`src/rtl/mmc_sector_sequencer.sv`:
```
// MMC sector sequencer: moves one 512-byte sector between a byte stream and a
// 128x32 word buffer, sharing the buffer with a host port. Define MMC_SEQ_CRC16_EN for the sector CRC16.
module mmc_sector_sequencer (
   input  logic        iCLOCK,
   input  logic        iRESET_SYNC,
   input  logic        iCMD_START_RX,
   input  logic        iCMD_START_TX,
   output logic        oBUSY,
   output logic        oDONE,
   output logic [9:0]  oBYTE_COUNT,
   input  logic        iRX_VALID,
   input  logic [7:0]  iRX_BYTE,
   output logic        oTX_VALID,
   output logic [7:0]  oTX_BYTE,
   input  logic        iTX_READY,
   input  logic        iHOST_REQ,
   input  logic        iHOST_RW,
   input  logic [6:0]  iHOST_ADDR,
   input  logic [3:0]  iHOST_MASK,
   input  logic [31:0] iHOST_DATA,
   output logic        oHOST_ACK,
   output logic [31:0] oHOST_DATA,
   output logic        oBUF_WR_REQ,
   output logic [3:0]  oBUF_WR_MASK,
   output logic [6:0]  oBUF_WR_ADDR,
   output logic [31:0] oBUF_WR_DATA,
   output logic [6:0]  oBUF_RD_ADDR,
   input  logic [31:0] iBUF_RD_DATA,
   output logic [15:0] oCRC16
);

   typedef enum logic [1:0] {
      ST_IDLE = 2'd0,
      ST_RX   = 2'd1,
      ST_TX   = 2'd2,
      ST_DONE = 2'd3
   } state_t;

   state_t      state_p0;
   state_t      state_nxt;
   logic [9:0]  cnt_p0;
   logic        vld_p0;
   logic [31:0] host_data_p0;

   logic [6:0]  word_idx;
   logic [1:0]  lane_idx;
   logic        rx_move;
   logic        tx_move;
   logic        byte_move;
   logic        last_byte;
   logic        start_any;
   logic        host_own;
   logic        host_acc;

   // Big-endian lane pick: lane 0 is the most significant byte.
   function automatic logic [7:0] lane_sel(input logic [31:0] word, input logic [1:0] lane);
      logic [7:0] b;
      case (lane)
         2'd0:    b = word[31:24];
         2'd1:    b = word[23:16];
         2'd2:    b = word[15:8];
         default: b = word[7:0];
      endcase
      return b;
   endfunction

   assign word_idx  = cnt_p0[8:2];
   assign lane_idx  = cnt_p0[1:0];
   assign rx_move   = (state_p0 == ST_RX) && iRX_VALID;
   assign tx_move   = (state_p0 == ST_TX) && iTX_READY;
   assign byte_move = rx_move || tx_move;
   assign last_byte = byte_move && (cnt_p0[8:0] == 9'h1FF);
   assign start_any = (state_p0 == ST_IDLE) && (iCMD_START_RX || iCMD_START_TX);
   assign host_own  = (state_p0 == ST_IDLE) || (state_p0 == ST_DONE);
   // The ack cycle never re-accepts, so a request held into its ack is serviced once.
   assign host_acc  = host_own && iHOST_REQ && !vld_p0 && !start_any;

   always_ff @(posedge iCLOCK) begin
      if (iRESET_SYNC)
         state_p0 <= ST_IDLE;
      else
         state_p0 <= state_nxt;
   end

   always_comb begin
      state_nxt = state_p0;
      case (state_p0)
         ST_IDLE: begin
            if (iCMD_START_RX)
               state_nxt = ST_RX;
            else if (iCMD_START_TX)
               state_nxt = ST_TX;
         end
         ST_RX, ST_TX: begin
            if (last_byte)
               state_nxt = ST_DONE;
         end
         default: state_nxt = ST_IDLE;
      endcase
   end

   always_comb begin
      oBUSY        = 1'b0;
      oDONE        = 1'b0;
      oTX_VALID    = 1'b0;
      oTX_BYTE     = 8'h00;
      oBUF_WR_REQ  = 1'b0;
      oBUF_WR_MASK = 4'hF;
      oBUF_WR_ADDR = iHOST_ADDR;
      oBUF_WR_DATA = iHOST_DATA;
      oBUF_RD_ADDR = iHOST_ADDR;
      case (state_p0)
         ST_RX: begin
            oBUSY        = 1'b1;
            oBUF_WR_REQ  = iRX_VALID;
            oBUF_WR_MASK = ~(4'b1000 >> lane_idx);
            oBUF_WR_ADDR = word_idx;
            oBUF_WR_DATA = {4{iRX_BYTE}};
            oBUF_RD_ADDR = word_idx;
         end
         ST_TX: begin
            oBUSY        = 1'b1;
            oTX_VALID    = 1'b1;
            oTX_BYTE     = lane_sel(iBUF_RD_DATA, lane_idx);
            oBUF_WR_DATA = 32'h0000_0000;
            oBUF_RD_ADDR = word_idx;
         end
         ST_DONE: begin
            oDONE        = 1'b1;
            oBUF_WR_REQ  = host_acc && iHOST_RW;
            oBUF_WR_MASK = iHOST_MASK;
         end
         default: begin
            oBUF_WR_REQ  = host_acc && iHOST_RW;
            oBUF_WR_MASK = iHOST_MASK;
         end
      endcase
   end

   // Stage p0: byte counter, host ack and registered host read data.
   always_ff @(posedge iCLOCK) begin
      if (iRESET_SYNC) begin
         cnt_p0       <= 10'd0;
         vld_p0       <= 1'b0;
         host_data_p0 <= 32'h0000_0000;
      end else begin
         if (start_any)
            cnt_p0 <= 10'd0;
         else if (byte_move)
            cnt_p0 <= cnt_p0 + 10'd1;
         vld_p0 <= host_acc;
         if (host_acc && !iHOST_RW)
            host_data_p0 <= iBUF_RD_DATA;
      end
   end

   assign oBYTE_COUNT = cnt_p0;
   assign oHOST_ACK   = vld_p0;
   assign oHOST_DATA  = host_data_p0;

`ifdef MMC_SEQ_CRC16_EN
   logic [15:0] crc_p0;
   logic [7:0]  crc_byte;

   // Bit-serial CRC16-CCITT, MSB of the byte first.
   function automatic logic [15:0] crc16_byte(input logic [15:0] crc, input logic [7:0] data);
      logic [15:0] c;
      logic        fb;
      c = crc;
      for (int i = 7; i >= 0; i--) begin
         fb = c[15] ^ data[i];
         c  = {c[14:0], 1'b0} ^ (fb ? 16'h1021 : 16'h0000);
      end
      return c;
   endfunction

   assign crc_byte = (state_p0 == ST_RX) ? iRX_BYTE : oTX_BYTE;

   always_ff @(posedge iCLOCK) begin
      if (iRESET_SYNC)
         crc_p0 <= 16'h0000;
      else if (start_any)
         crc_p0 <= 16'h0000;
      else if (byte_move)
         crc_p0 <= crc16_byte(crc_p0, crc_byte);
   end

   assign oCRC16 = crc_p0;
`else
   assign oCRC16 = 16'h0000;
`endif

endmodule

```
`config.mk`:
```
export PLATFORM = ihp-sg13g2
export DESIGN_NAME = mmc_sector_sequencer
export DESIGN_NICKNAME = d
export VERILOG_FILES = /design/src/rtl/mmc_sector_sequencer.sv
export SDC_FILE = /design/constraint.sdc
export NUM_CORES = 1
export LEC_CHECK = 0
export ABC_AREA = 1
export BUFFER_PORTS_ARGS = -buffer_cell sg13g2_buf_2
export CORE_MARGIN = 20
export CORE_UTILIZATION = 40
export CTS_CLUSTER_DIAMETER = 100
export CTS_CLUSTER_SIZE = 8
export DETAILED_ROUTE_END_ITERATION = 16
export GPL_ROUTABILITY_DRIVEN = 0
export PLACE_DENSITY_LB_ADDON = 0.25
export SLEW_MARGIN = 15
export SYNTH_ARGS = -nofsm -noshare
export SYNTH_HDL_FRONTEND = slang
export SYNTH_SLANG_ARGS = --single-unit
export TNS_END_PERCENT = 100
```
`constraint.sdc`:
```
create_clock -name iCLOCK -period 2.7 [get_ports iCLOCK]
set_input_delay 0.54 -clock iCLOCK [delete_from_list [all_inputs] [get_ports iCLOCK]]
set_output_delay 0.54 -clock iCLOCK [all_outputs]
set_load 0.1 [all_outputs]
```
==> metrics.txt, run 1 <==
grt total ovfl=0; Die H=152 um; commonest non-fill, non-tap cell in the layout=buf_2; Worst-Margin Slew=0.322 ns; Slew Viols, Final=0; Metal4 WL post-DR=500 um; hold path start=oHOST_DATA[31]; cts bufs inserted=9; Achievable Freq=448 MHz; Final Hold Fails=0; Sw Pwr=2.60 mW; status=complete, no violations; DRT antenna net count=0; max-fanout violation count=0; layout cell share with drive strength beyond 1=roughly a third; Mapped Avg Cell Area=around 13 um^2; cts-stage hold buffer count=0; Post-Route Skew=0.00591 ns; Initial Utilization=between 40% and 50%; All-Layer GR Usage=9.21%; Post-CTS Resized=0; Slew headroom=just under 90%; vias in the first global route=3431; DR WL Metal3=7230 um; PD cells=between 500 and 600 mW/mm^2; CP endpoint kind=output pin; first-pass GRT wire length=roughly 24000 um; Sum Neg Setup Slack=0 ns; Routed WL=16100 um; Metal2 Wirelength=8390 um; Worst R2R End=oBYTE_COUNT[9]; Post-CTS Setup Bufs=0; Critical path buffers and inverters=5; Ant. Diodes=0; cell taking the most area after synthesis=dfrbpq_1; Period minus WS final=2.23 ns; I/O Buffers=195; row cnt=28; HP Class=reg -> reg; Initial DRC Count=133; FF+latch count, synth=45; Clock Power Share=6.6%; final instance area=0.00731 mm^2; hold depth=2; Worst Hold End=oHOST_DATA[31]; DP Area=0.00716 mm^2; # nets final=749; DRC Markers=0; core area=0.0118 mm^2; Sink Count=between 40 and 50; Comb power frac=67.5%; Setup crit start kind=flip-flop; Leak=317 nW; RSZ-0062 raised after global routing=false; antenna violations before repair=0; sequential fraction of the synthesis area=43.8%; Synth Cell Area=0.00504 mm^2; drt pass-1 iters=4; MaxCap Viol Count=0; reg2reg start=state_p0[0]; clock tree root driver cell=buf_4; worst-path cell chain=nand2_2 -> nand2_1 -> buf_1 -> buf_1 -> buf_1 -> buf_1 -> o21ai_1 -> buf_2; CTS tree=built; Critical Path RT=2.16 ns; Clk Latency, worst-skew pair=~0.23 ns; synth warn=1; clock tree buffer depth=2; CP Max Fanout=8; top cells by area, synth=dfrbpq_1 (44%), o21ai_1 (12%), a21oi_1 (11%), inv_1 (9.4%), a22oi_1 (4.3%); kind of critical path=reg -> out; Net Sw Frac=between 60% and 70%; area growth from synthesis to layout=45.1%; largest net degree at the start of global routing=9; num ports=around 210; synthesized instance count=around 400; Flop pwr share=25.9%; Via Count=between 3000 and 4000; Unique masters post-synth=24; endpoints failing setup=0; data arrival time of the worst path=approximately 1.7 ns; Slowest-stage cell, CP=dfrbpq_1; crit-path leading delay family=buffers and inverters; H-tree level count=3; peak supply drop=17.1 mV; Worst-path clk slew=0.05 ns; die area=0.0232 mm^2; Avg WL per Cell=about 24 um; Die W=around 150 um; num tapcells=0; Internal Dissipation=1.67 mW; DP Wirelength=14300 um; R2R cell count=14; Final Cycle Share=82.6%; worst stage delay on the critical path=0.27 ns; Synth top area share=a little over two fifths; Worst R2R Setup Slack=0.86 ns; most frequent CP cell=buf_1; most frequent cells in the layout=buf_2 (195), inv_1 (90), o21ai_1 (67); vias per inst=4.98
[power groups by stage]
stage	Sequential (mW)	Combinational, mW	Clock, mW
2_1_floorplan	1.46	1.95	0
3_3_place_gp	1.11	2.86	0
5_1_grt	1.11	2.99	0.310
6_report	1.11	2.88	0.280
4_1_cts	1.11	2.88	0.287
3_5_place_dp	1.12	2.88	0
[cell usage after synthesis]
cell / n
inv_2: 2
buf_1: 27
inv_1: 87
nor3_2: 1
a221oi_1: 1
nor2b_1: 3
a22oi_1: 20
o21ai_1: 67
nand3_1: 4
nand3b_1: 1
buf_2: 4
tiehi: 1
tielo: 1
dfrbpq_1: 45
a21oi_1: 60
nand2_2: 4
inv_4: 1
buf_4: 5
and2_1: 2
nor3_1: 12
nand2_1: 21
nand2b_1: 1
nor2_1: 24
nor2_2: 3
[worst max-delay path by stage]
stage           startpoint          endpoint  slack [ns]  cells after the start
3_3_place_gp   state_p0[1]  oBUF_WR_DATA[22]        0.81                      9
3_5_place_dp   state_p0[0]  oBUF_WR_DATA[22]        0.72                      9
4_1_cts        state_p0[1]  oBUF_WR_DATA[22]        0.46                      8
6_report       state_p0[1]  oBUF_WR_DATA[22]        0.47                      8
5_1_grt        state_p0[1]  oBUF_WR_DATA[22]        0.28                      8
2_1_floorplan  state_p0[1]  oBUF_WR_DATA[17]        0.48                      5
[through the flow]
stage	utilization, %	total power [mW]	setup slack, ns	instances	hold slack [ns]
after global routing	61.8	4.41	0.279	659	0.302
after global placement	60.5	3.97	0.810	647	0.274
after detailed placement	60.5	4.00	0.724	647	0.277
final	61.8	4.26	0.470	659	0.290
after CTS	61.8	4.27	0.464	659	0.292
after floorplan	-	3.42	0.477	456	0.330
[worst reg2reg max path: stages, from the launching register on]
cell and delay (ns):
dfrbpq_1 0.25, inv_4 0.05, nor2_2 0.05, buf_1 0.16
buf_1 0.20, buf_1 0.18, nand2_1 0.10, o21ai_1 0.16
nand2_2 0.11, inv_2 0.06, nand2_2 0.06, nor2_2 0.09
nand3_1 0.11, nor2b_1 0.09, nor3_2 0.05
[cell type report]
class	count	area, um^2
tie cells	61	443
inverters	90	499
clock inverters	3	16.3
fillers	677	4530
multi-input cells	224	2020
repair buffers	227	2000
flip-flops and latches	45	2200
clock buffers	9	131
[routing by layer]
layer	vias to the layer above	share of wire, %	global-route usage (%)
Metal5	-	0	0
Metal2	1440	52	22.5
Metal4	0	3.1	0.511
Metal1	1768	-	-
Metal3	73	45	14.8
[logic make-up after synthesis]
logic type             count (synthesis)  synth area share, %
AO/OA/AOI/OAI                        148                 27.5
other                                  2                0.288
AND/OR/NAND/NOR                       76                 12.5
buffers and inverters                126                 16.0
flip-flops                            45                 43.8
[sequential cells by signal, indices dropped and copies added, names as in the netlist]
name / count
oHOST_DATA: 32
state_p0: 2
oBYTE_COUNT: 10
oHOST_ACK: 1
(Power assumes the default switching activity.)
==> run 2, diff against run 1 <==
==> constraint.sdc (replaced) <==
create_clock -name iCLOCK -period 2.01 [get_ports iCLOCK]
set_input_delay 0.402 -clock iCLOCK [delete_from_list [all_inputs] [get_ports iCLOCK]]
set_output_delay 0.402 -clock iCLOCK [all_outputs]
set_load 0.1 [all_outputs]
==> run 2 against run 1 <==
  * Wire length is 3.9% higher
  * Cell count shrank 0.15%
  * Clock power increased by 35%
  * Global-route usage increased by 0.27 points
  * Die area unchanged
  * Clock skew up 0.0017 ns
  * Non-clock buffer count decreased by 1
  * Clock-buffer cell count unchanged
  * Utilization grew 0.25 points
  * Sequential cell count unchanged
  * Critical path type unchanged
  * Critical endpoint is now oBUF_WR_ADDR[0]
==> metrics.txt, run 2 (synthesized netlist as in run 1, its figures left out) <==
status=complete, no violations; Period minus WS final=approximately 1.9 ns; Sum Neg Setup Slack=0 ns (unchanged); cts-stage hold buffer count=0 (unchanged); CP Max Fanout=8 (unchanged); antenna violations before repair=0 (unchanged); top layer in use=Metal4; H-tree level count=3 (unchanged); Clk Latency, worst-skew pair=0.23 ns (about the same); grt total ovfl=0 (unchanged); dpl ws=0.388 ns (-0.336 ns); Initial Utilization=42.6% (unchanged); PD cells=786 mW/mm^2 (+35%); max-fanout violation count=0 (unchanged); Setup crit start kind=flip-flop; Avg WL per Cell=25.5 um (+4.1%); All-Layer GR Usage=9.49% (+0.27 points); kind of critical path=reg -> out; DRT antenna net count=0 (unchanged); endpoints failing setup=0 (unchanged); Post-CTS Resized=0 (unchanged); drt pass-1 iters=4 (unchanged); num ports=212 (unchanged); Clock Power Share=6.6% (about the same); Worst-path clk slew=0.05 ns (about the same); Largest register FFs=32 (unchanged); I/O Buffers=195 (unchanged); DP Wirelength=14700 um (+2.8%); Die W=152 um (unchanged); CP endpoint kind=output pin; core area=0.0118 mm^2 (unchanged); Metal4 WL post-DR=537 um (+7.4%); Sw Pwr=3.51 mW (+35%); Post-Route Skew=0.00762 ns (+0.00171 ns); MaxCap Viol Count=0 (unchanged); Ant. Diodes=0 (unchanged); die area=0.0232 mm^2 (unchanged); Placed Instances=646 (-0.15%); Final Cycle Share=94.1%; layout cell share with drive strength beyond 1=32.7% (+0.050 points); Comb power frac=67.7% (+0.2 points); largest net degree at the start of global routing=9 (unchanged); data arrival time of the worst path=1.49 ns (-0.20 ns); Leak=314 nW (-0.86%); vias per inst=5.12 (+2.8%); post-route insts no fill=658 (-0.15%); Achievable Freq=529 MHz; Sink Count=45 (unchanged); Slew headroom=87.7% (+0.58 points); DR WL Metal3=7370 um (+1.8%); # nets final=748 (-0.13%); HP Class=reg -> reg; Post-CTS Setup Bufs=0 (unchanged); row cnt=28 (unchanged); cts bufs inserted=9 (unchanged); peak supply drop=17.0 mV (-0.24%); Die H=152 um (unchanged); vias in the first global route=3307 (-3.6%); Metal2 Wirelength=8860 um (+5.6%); Worst-Margin Slew=0.308 ns (-0.0146 ns); Routed WL=16800 um (+3.9%); Initial DRC Count=185 (+39%); clock tree buffer depth=2 (unchanged); worst setup margin=0.118 ns (-0.352 ns); clock tree root driver cell=buf_4; num tapcells=0 (unchanged); CTS tree=built; area growth from synthesis to layout=45.7%; commonest non-fill, non-tap cell in the layout=buf_2; Internal Dissipation=2.26 mW (+36%); Slew Viols, Final=0 (unchanged); first-pass GRT wire length=24100 um (+1.8%); Critical Path RT=1.61 ns (-0.55 ns); Final Hold Fails=0 (unchanged); DRC Markers=0 (unchanged); Via Count=3369 (+2.7%); Flop pwr share=25.8% (about the same); most frequent cells in the layout=buf_2 (194), inv_1 (90), o21ai_1 (67); Net Sw Frac=60.8% (-0.099 points); RSZ-0062 raised after global routing=false
## run 2: cell count changes in the layout (fill, tap and decap cells not counted), sizes merged
| cell | before | now |
|---|---|---|
| buf | 236 | 235 |
## run 2: worst max-delay path, stage by stage, from the launching register on
cell      delay [ns]
dfrbpq_1        0.25
inv_4           0.05
nor2_2          0.06
buf_1           0.16
buf_1           0.17
buf_1           0.19
nor2_1          0.07
a21oi_1         0.07
buf_2           0.23
## run 2: power groups by stage
stage	registers, mW	logic, mW	clock network (mW)
6_report	1.49	3.91	0.379
5_1_grt	1.50	4.05	0.428
4_1_cts	1.49	3.91	0.389
3_5_place_dp	1.50	3.91	0
3_3_place_gp	1.50	3.87	0
2_1_floorplan	1.96	2.63	0
## run 2: layout make-up
class / count / area [um^2]
tie cells: 61 / 443
multi-input cells: 224 / 2020
inverters: 90 / 499
repair buffers: 226 / 2030
clock buffers: 9 / 131
flip-flops and latches: 45 / 2200
fillers: 680 / 4500
clock inverters: 3 / 16.3
## run 2: through the flow
stage                     hold WS (ns)  instance area, um^2  util, %  power (mW)
after detailed placement         0.277                 7190     60.8        5.41
after global placement           0.274                 7190     60.8        5.37
after CTS                        0.291                 7340     62.0        5.79
after global routing             0.302                 7340     62.0        5.98
after floorplan                  0.330                 5470        -        4.59
final                            0.289                 7340     62.0        5.77
## run 2: per-layer routing
| metal | GRT usage (%) | vias to the layer above |
|---|---|---|
| Metal4 | 0 | 0 |
| Metal5 | 0 | - |
| Metal3 | 14.6 | 89 |
| Metal2 | 24.5 | 1514 |
| Metal1 | - | 1766 |
## run 2: worst paths after layout
kind	start	end	slack, ns	cells after the start
setup / recovery	state_p0[0]	oBUF_WR_ADDR[0]	0.12	8
hold / removal	oHOST_DATA[11]	oHOST_DATA[11]	0.29	2
setup reg to reg	state_p0[0]	oBYTE_COUNT[4]	0.36	11
hold reg to reg	oHOST_DATA[11]	oHOST_DATA[11]	0.29	2
==> run 3, diff against run 2 <==
--- a/config.mk
+++ b/config.mk
@@ -6,12 +6,13 @@
 export NUM_CORES = 1
 export LEC_CHECK = 0
 export ABC_AREA = 1
-export BUFFER_PORTS_ARGS = -buffer_cell sg13g2_buf_2
 export CORE_MARGIN = 20
 export CORE_UTILIZATION = 40
+export CTS_BUF_LIST = sg13g2_buf_4
 export CTS_CLUSTER_DIAMETER = 100
 export CTS_CLUSTER_SIZE = 8
 export DETAILED_ROUTE_END_ITERATION = 16
+export DONT_BUFFER_PORTS = 1
 export GPL_ROUTABILITY_DRIVEN = 0
 export PLACE_DENSITY_LB_ADDON = 0.25
 export SLEW_MARGIN = 15
==> constraint.sdc (replaced) <==
create_clock -name iCLOCK -period 2.2 [get_ports iCLOCK]
set_input_delay 0.44 -clock iCLOCK [delete_from_list [all_inputs] [get_ports iCLOCK]]
set_output_delay 0.44 -clock iCLOCK [all_outputs]
set_load 0.1 [all_outputs]
==> run 3 against run 2 <==
  * Clock-buffer cell count unchanged
  * Global-route usage is 0.69 points lower
  * Non-clock buffer count down 128
==> metrics.txt, run 3 (synthesized netlist as in run 1, its figures left out) <==
status=complete, no violations; DRT antenna net count=0 (unchanged); Avg WL per Cell=29.3 um (+15%); Final Cycle Share=89.0%; Initial DRC Count=108 (-42%); num ports=212 (unchanged); hold path start=iRESET_SYNC; vias in the first global route=2795 (-15%); Slew Viols, Final=0 (unchanged); CP endpoint kind=output pin; Critical Path RT=1.76 ns (+0.15 ns); Slew headroom=80.4% (-7.3 points); clock tree root driver cell=buf_4; Critical path buffers and inverters=5 (unchanged); Clock Power Share=6.0% (-0.6 points); Largest register FFs=32 (unchanged); area growth from synthesis to layout=29.6%; first-pass GRT wire length=22000 um (-9.0%); # nets final=620 (-17%); commonest non-fill, non-tap cell in the layout=inv_1; num tapcells=0 (unchanged); most frequent cells in the layout=inv_1 (90), o21ai_1 (67), a21oi_1 (60); most frequent CP cell=buf_1; post-route insts no fill=530 (-19%); Worst R2R Setup Slack=0.42 ns (+0.06 ns); die area=0.0232 mm^2 (unchanged); Ant. Diodes=0 (unchanged); Net Sw Frac=58.6% (-2.2 points); Die H=152 um (unchanged); Post-CTS Resized=0 (unchanged); DRC Markers=0 (unchanged); MaxCap Viol Count=0 (unchanged); CP Max Fanout=8 (unchanged); drt pass-1 iters=4 (unchanged); data arrival time of the worst path=1.52 ns (+0.03 ns); Leak=364 nW (+16%); All-Layer GR Usage=8.80% (-0.69 points); vias per inst=5.39 (+5.4%); Routed WL=15500 um (-7.3%); cts-stage hold buffer count=0 (unchanged); Clk Latency, worst-skew pair=0.23 ns (about the same); Worst Hold End=state_p0[0]; Die W=152 um (unchanged); RSZ-0062 raised after global routing=false; Initial Utilization=42.6% (unchanged); antenna violations before repair=0 (unchanged); Via Count=2859 (-15%); core area=0.0118 mm^2 (unchanged); HP Class=in -> reg; Placed Instances=518 (-20%); Worst R2R End=oHOST_DATA[8]; Setup crit start kind=flip-flop; Flop pwr share=32.9% (+7.1 points); cts bufs inserted=9 (unchanged); hold_ws=0.260 ns (-0.0288 ns); grt total ovfl=0 (unchanged); reg2reg start=state_p0[1]; crit-path leading delay family=buffers and inverters; worst stage delay on the critical path=0.25 ns (about the same); worst-path cell chain=inv_4 -> nor2_2 -> inv_1 -> nand2_1 -> buf_1 -> buf_1 -> nor2_1 -> a21oi_1 -> buf_8; Final Hold Fails=0 (unchanged); R2R cell count=11 (unchanged); Worst-Margin Slew=0.491 ns (+0.183 ns); Sink Count=45 (unchanged); CTS tree=built; DP Wirelength=13800 um (-5.5%); Achievable Freq=between 500 and 600 MHz; max-fanout violation count=0 (unchanged); peak supply drop=15.1 mV (-11%); endpoints failing setup=0 (unchanged); Sum Neg Setup Slack=0 ns (unchanged); Fill cells=700 (+2.9%); hold depth=1 (-1); I/O Buffers=0 (-100%); clock tree buffer depth=2 (unchanged); Slowest-stage cell, CP=dfrbpq_1; row cnt=28 (unchanged); Post-Route Skew=0.00472 ns (-0.00290 ns); H-tree level count=3 (unchanged); layout cell share with drive strength beyond 1=14.7% (-18 points); Internal Dissipation=2.26 mW (+0.13%); Post-CTS Setup Bufs=0 (unchanged); PD cells=837 mW/mm^2 (+6.4%); Comb power frac=61.1% (-6.6 points); Period minus WS final=1.96 ns; Worst-path clk slew=0.05 ns (about the same); Sw Pwr=3.20 mW (-8.8%); kind of critical path=reg -> out; largest net degree at the start of global routing=9 (unchanged)
run 3: cell type report:
type | instances | area [um^2] | share of cell area (%)
Clock buffer | 9 | 131 | 2.00
Clock inverter | 3 | 16.3 | 0.250
Inverter | 90 | 499 | 7.64
Multi-Input combinational cell | 224 | 2020 | 30.9
Sequential cell | 45 | 2200 | 33.8
Tie cell | 61 | 443 | 6.78
Timing Repair Buffer | 98 | 1220 | 18.7
run 3: how the worst max path moves through the flow:
stage          cells past startpoint        start          endpoint  slack (ns)
2_1_floorplan                      5  state_p0[1]  oBUF_WR_DATA[17]        0.08
3_3_place_gp                       8  state_p0[0]  oBUF_WR_DATA[20]        0.53
3_5_place_dp                      11  state_p0[1]    oHOST_DATA[10]        0.42
4_1_cts                            8  state_p0[0]  oBUF_WR_DATA[13]        0.23
5_1_grt                            8  state_p0[0]  oBUF_WR_DATA[13]        0.07
6_report                           9  state_p0[0]   oBUF_RD_ADDR[3]        0.24
run 3: worst reg2reg max path: cells and delay by family (launching register included):
family                 cells  stage delay, ns
flip-flops                 1            0.26
AO/OA/AOI/OAI              2            0.17
buffers and inverters      4            0.49
AND/OR/NAND/NOR            5            0.76
run 3: metrics by stage:
stage | worst slack [ns] | util, % | instance area (um^2) | power [mW]
after detailed placement | 0.419 | 53.9 | 6380 | 5.15
after global placement | 0.532 | 53.9 | 6380 | 5.12
after CTS | 0.226 | 55.2 | 6530 | 5.49
final | 0.241 | 55.2 | 6530 | 5.47
after floorplan | 0.0767 | - | 5470 | 4.19
after global routing | 0.0743 | 55.2 | 6530 | 5.63
run 3: power by group through the flow:
stage	registers (mW)	clock network, mW	logic, mW
after global placement	1.81	0	3.31
after CTS	1.80	0.344	3.34
after global routing	1.81	0.369	3.45
final	1.80	0.330	3.34
after floorplan	1.79	0	2.40
after detailed placement	1.82	0	3.34
run 3: routing by layer:
layer / wire length, um / up-vias / track usage [%]
Metal1: - / 1506 / -
Metal3: 7280 / 46 / 14.9
Metal5: 0 / - / 0
Metal2: 7970 / 1307 / 20.9
Metal4: 282 / 0 / 0
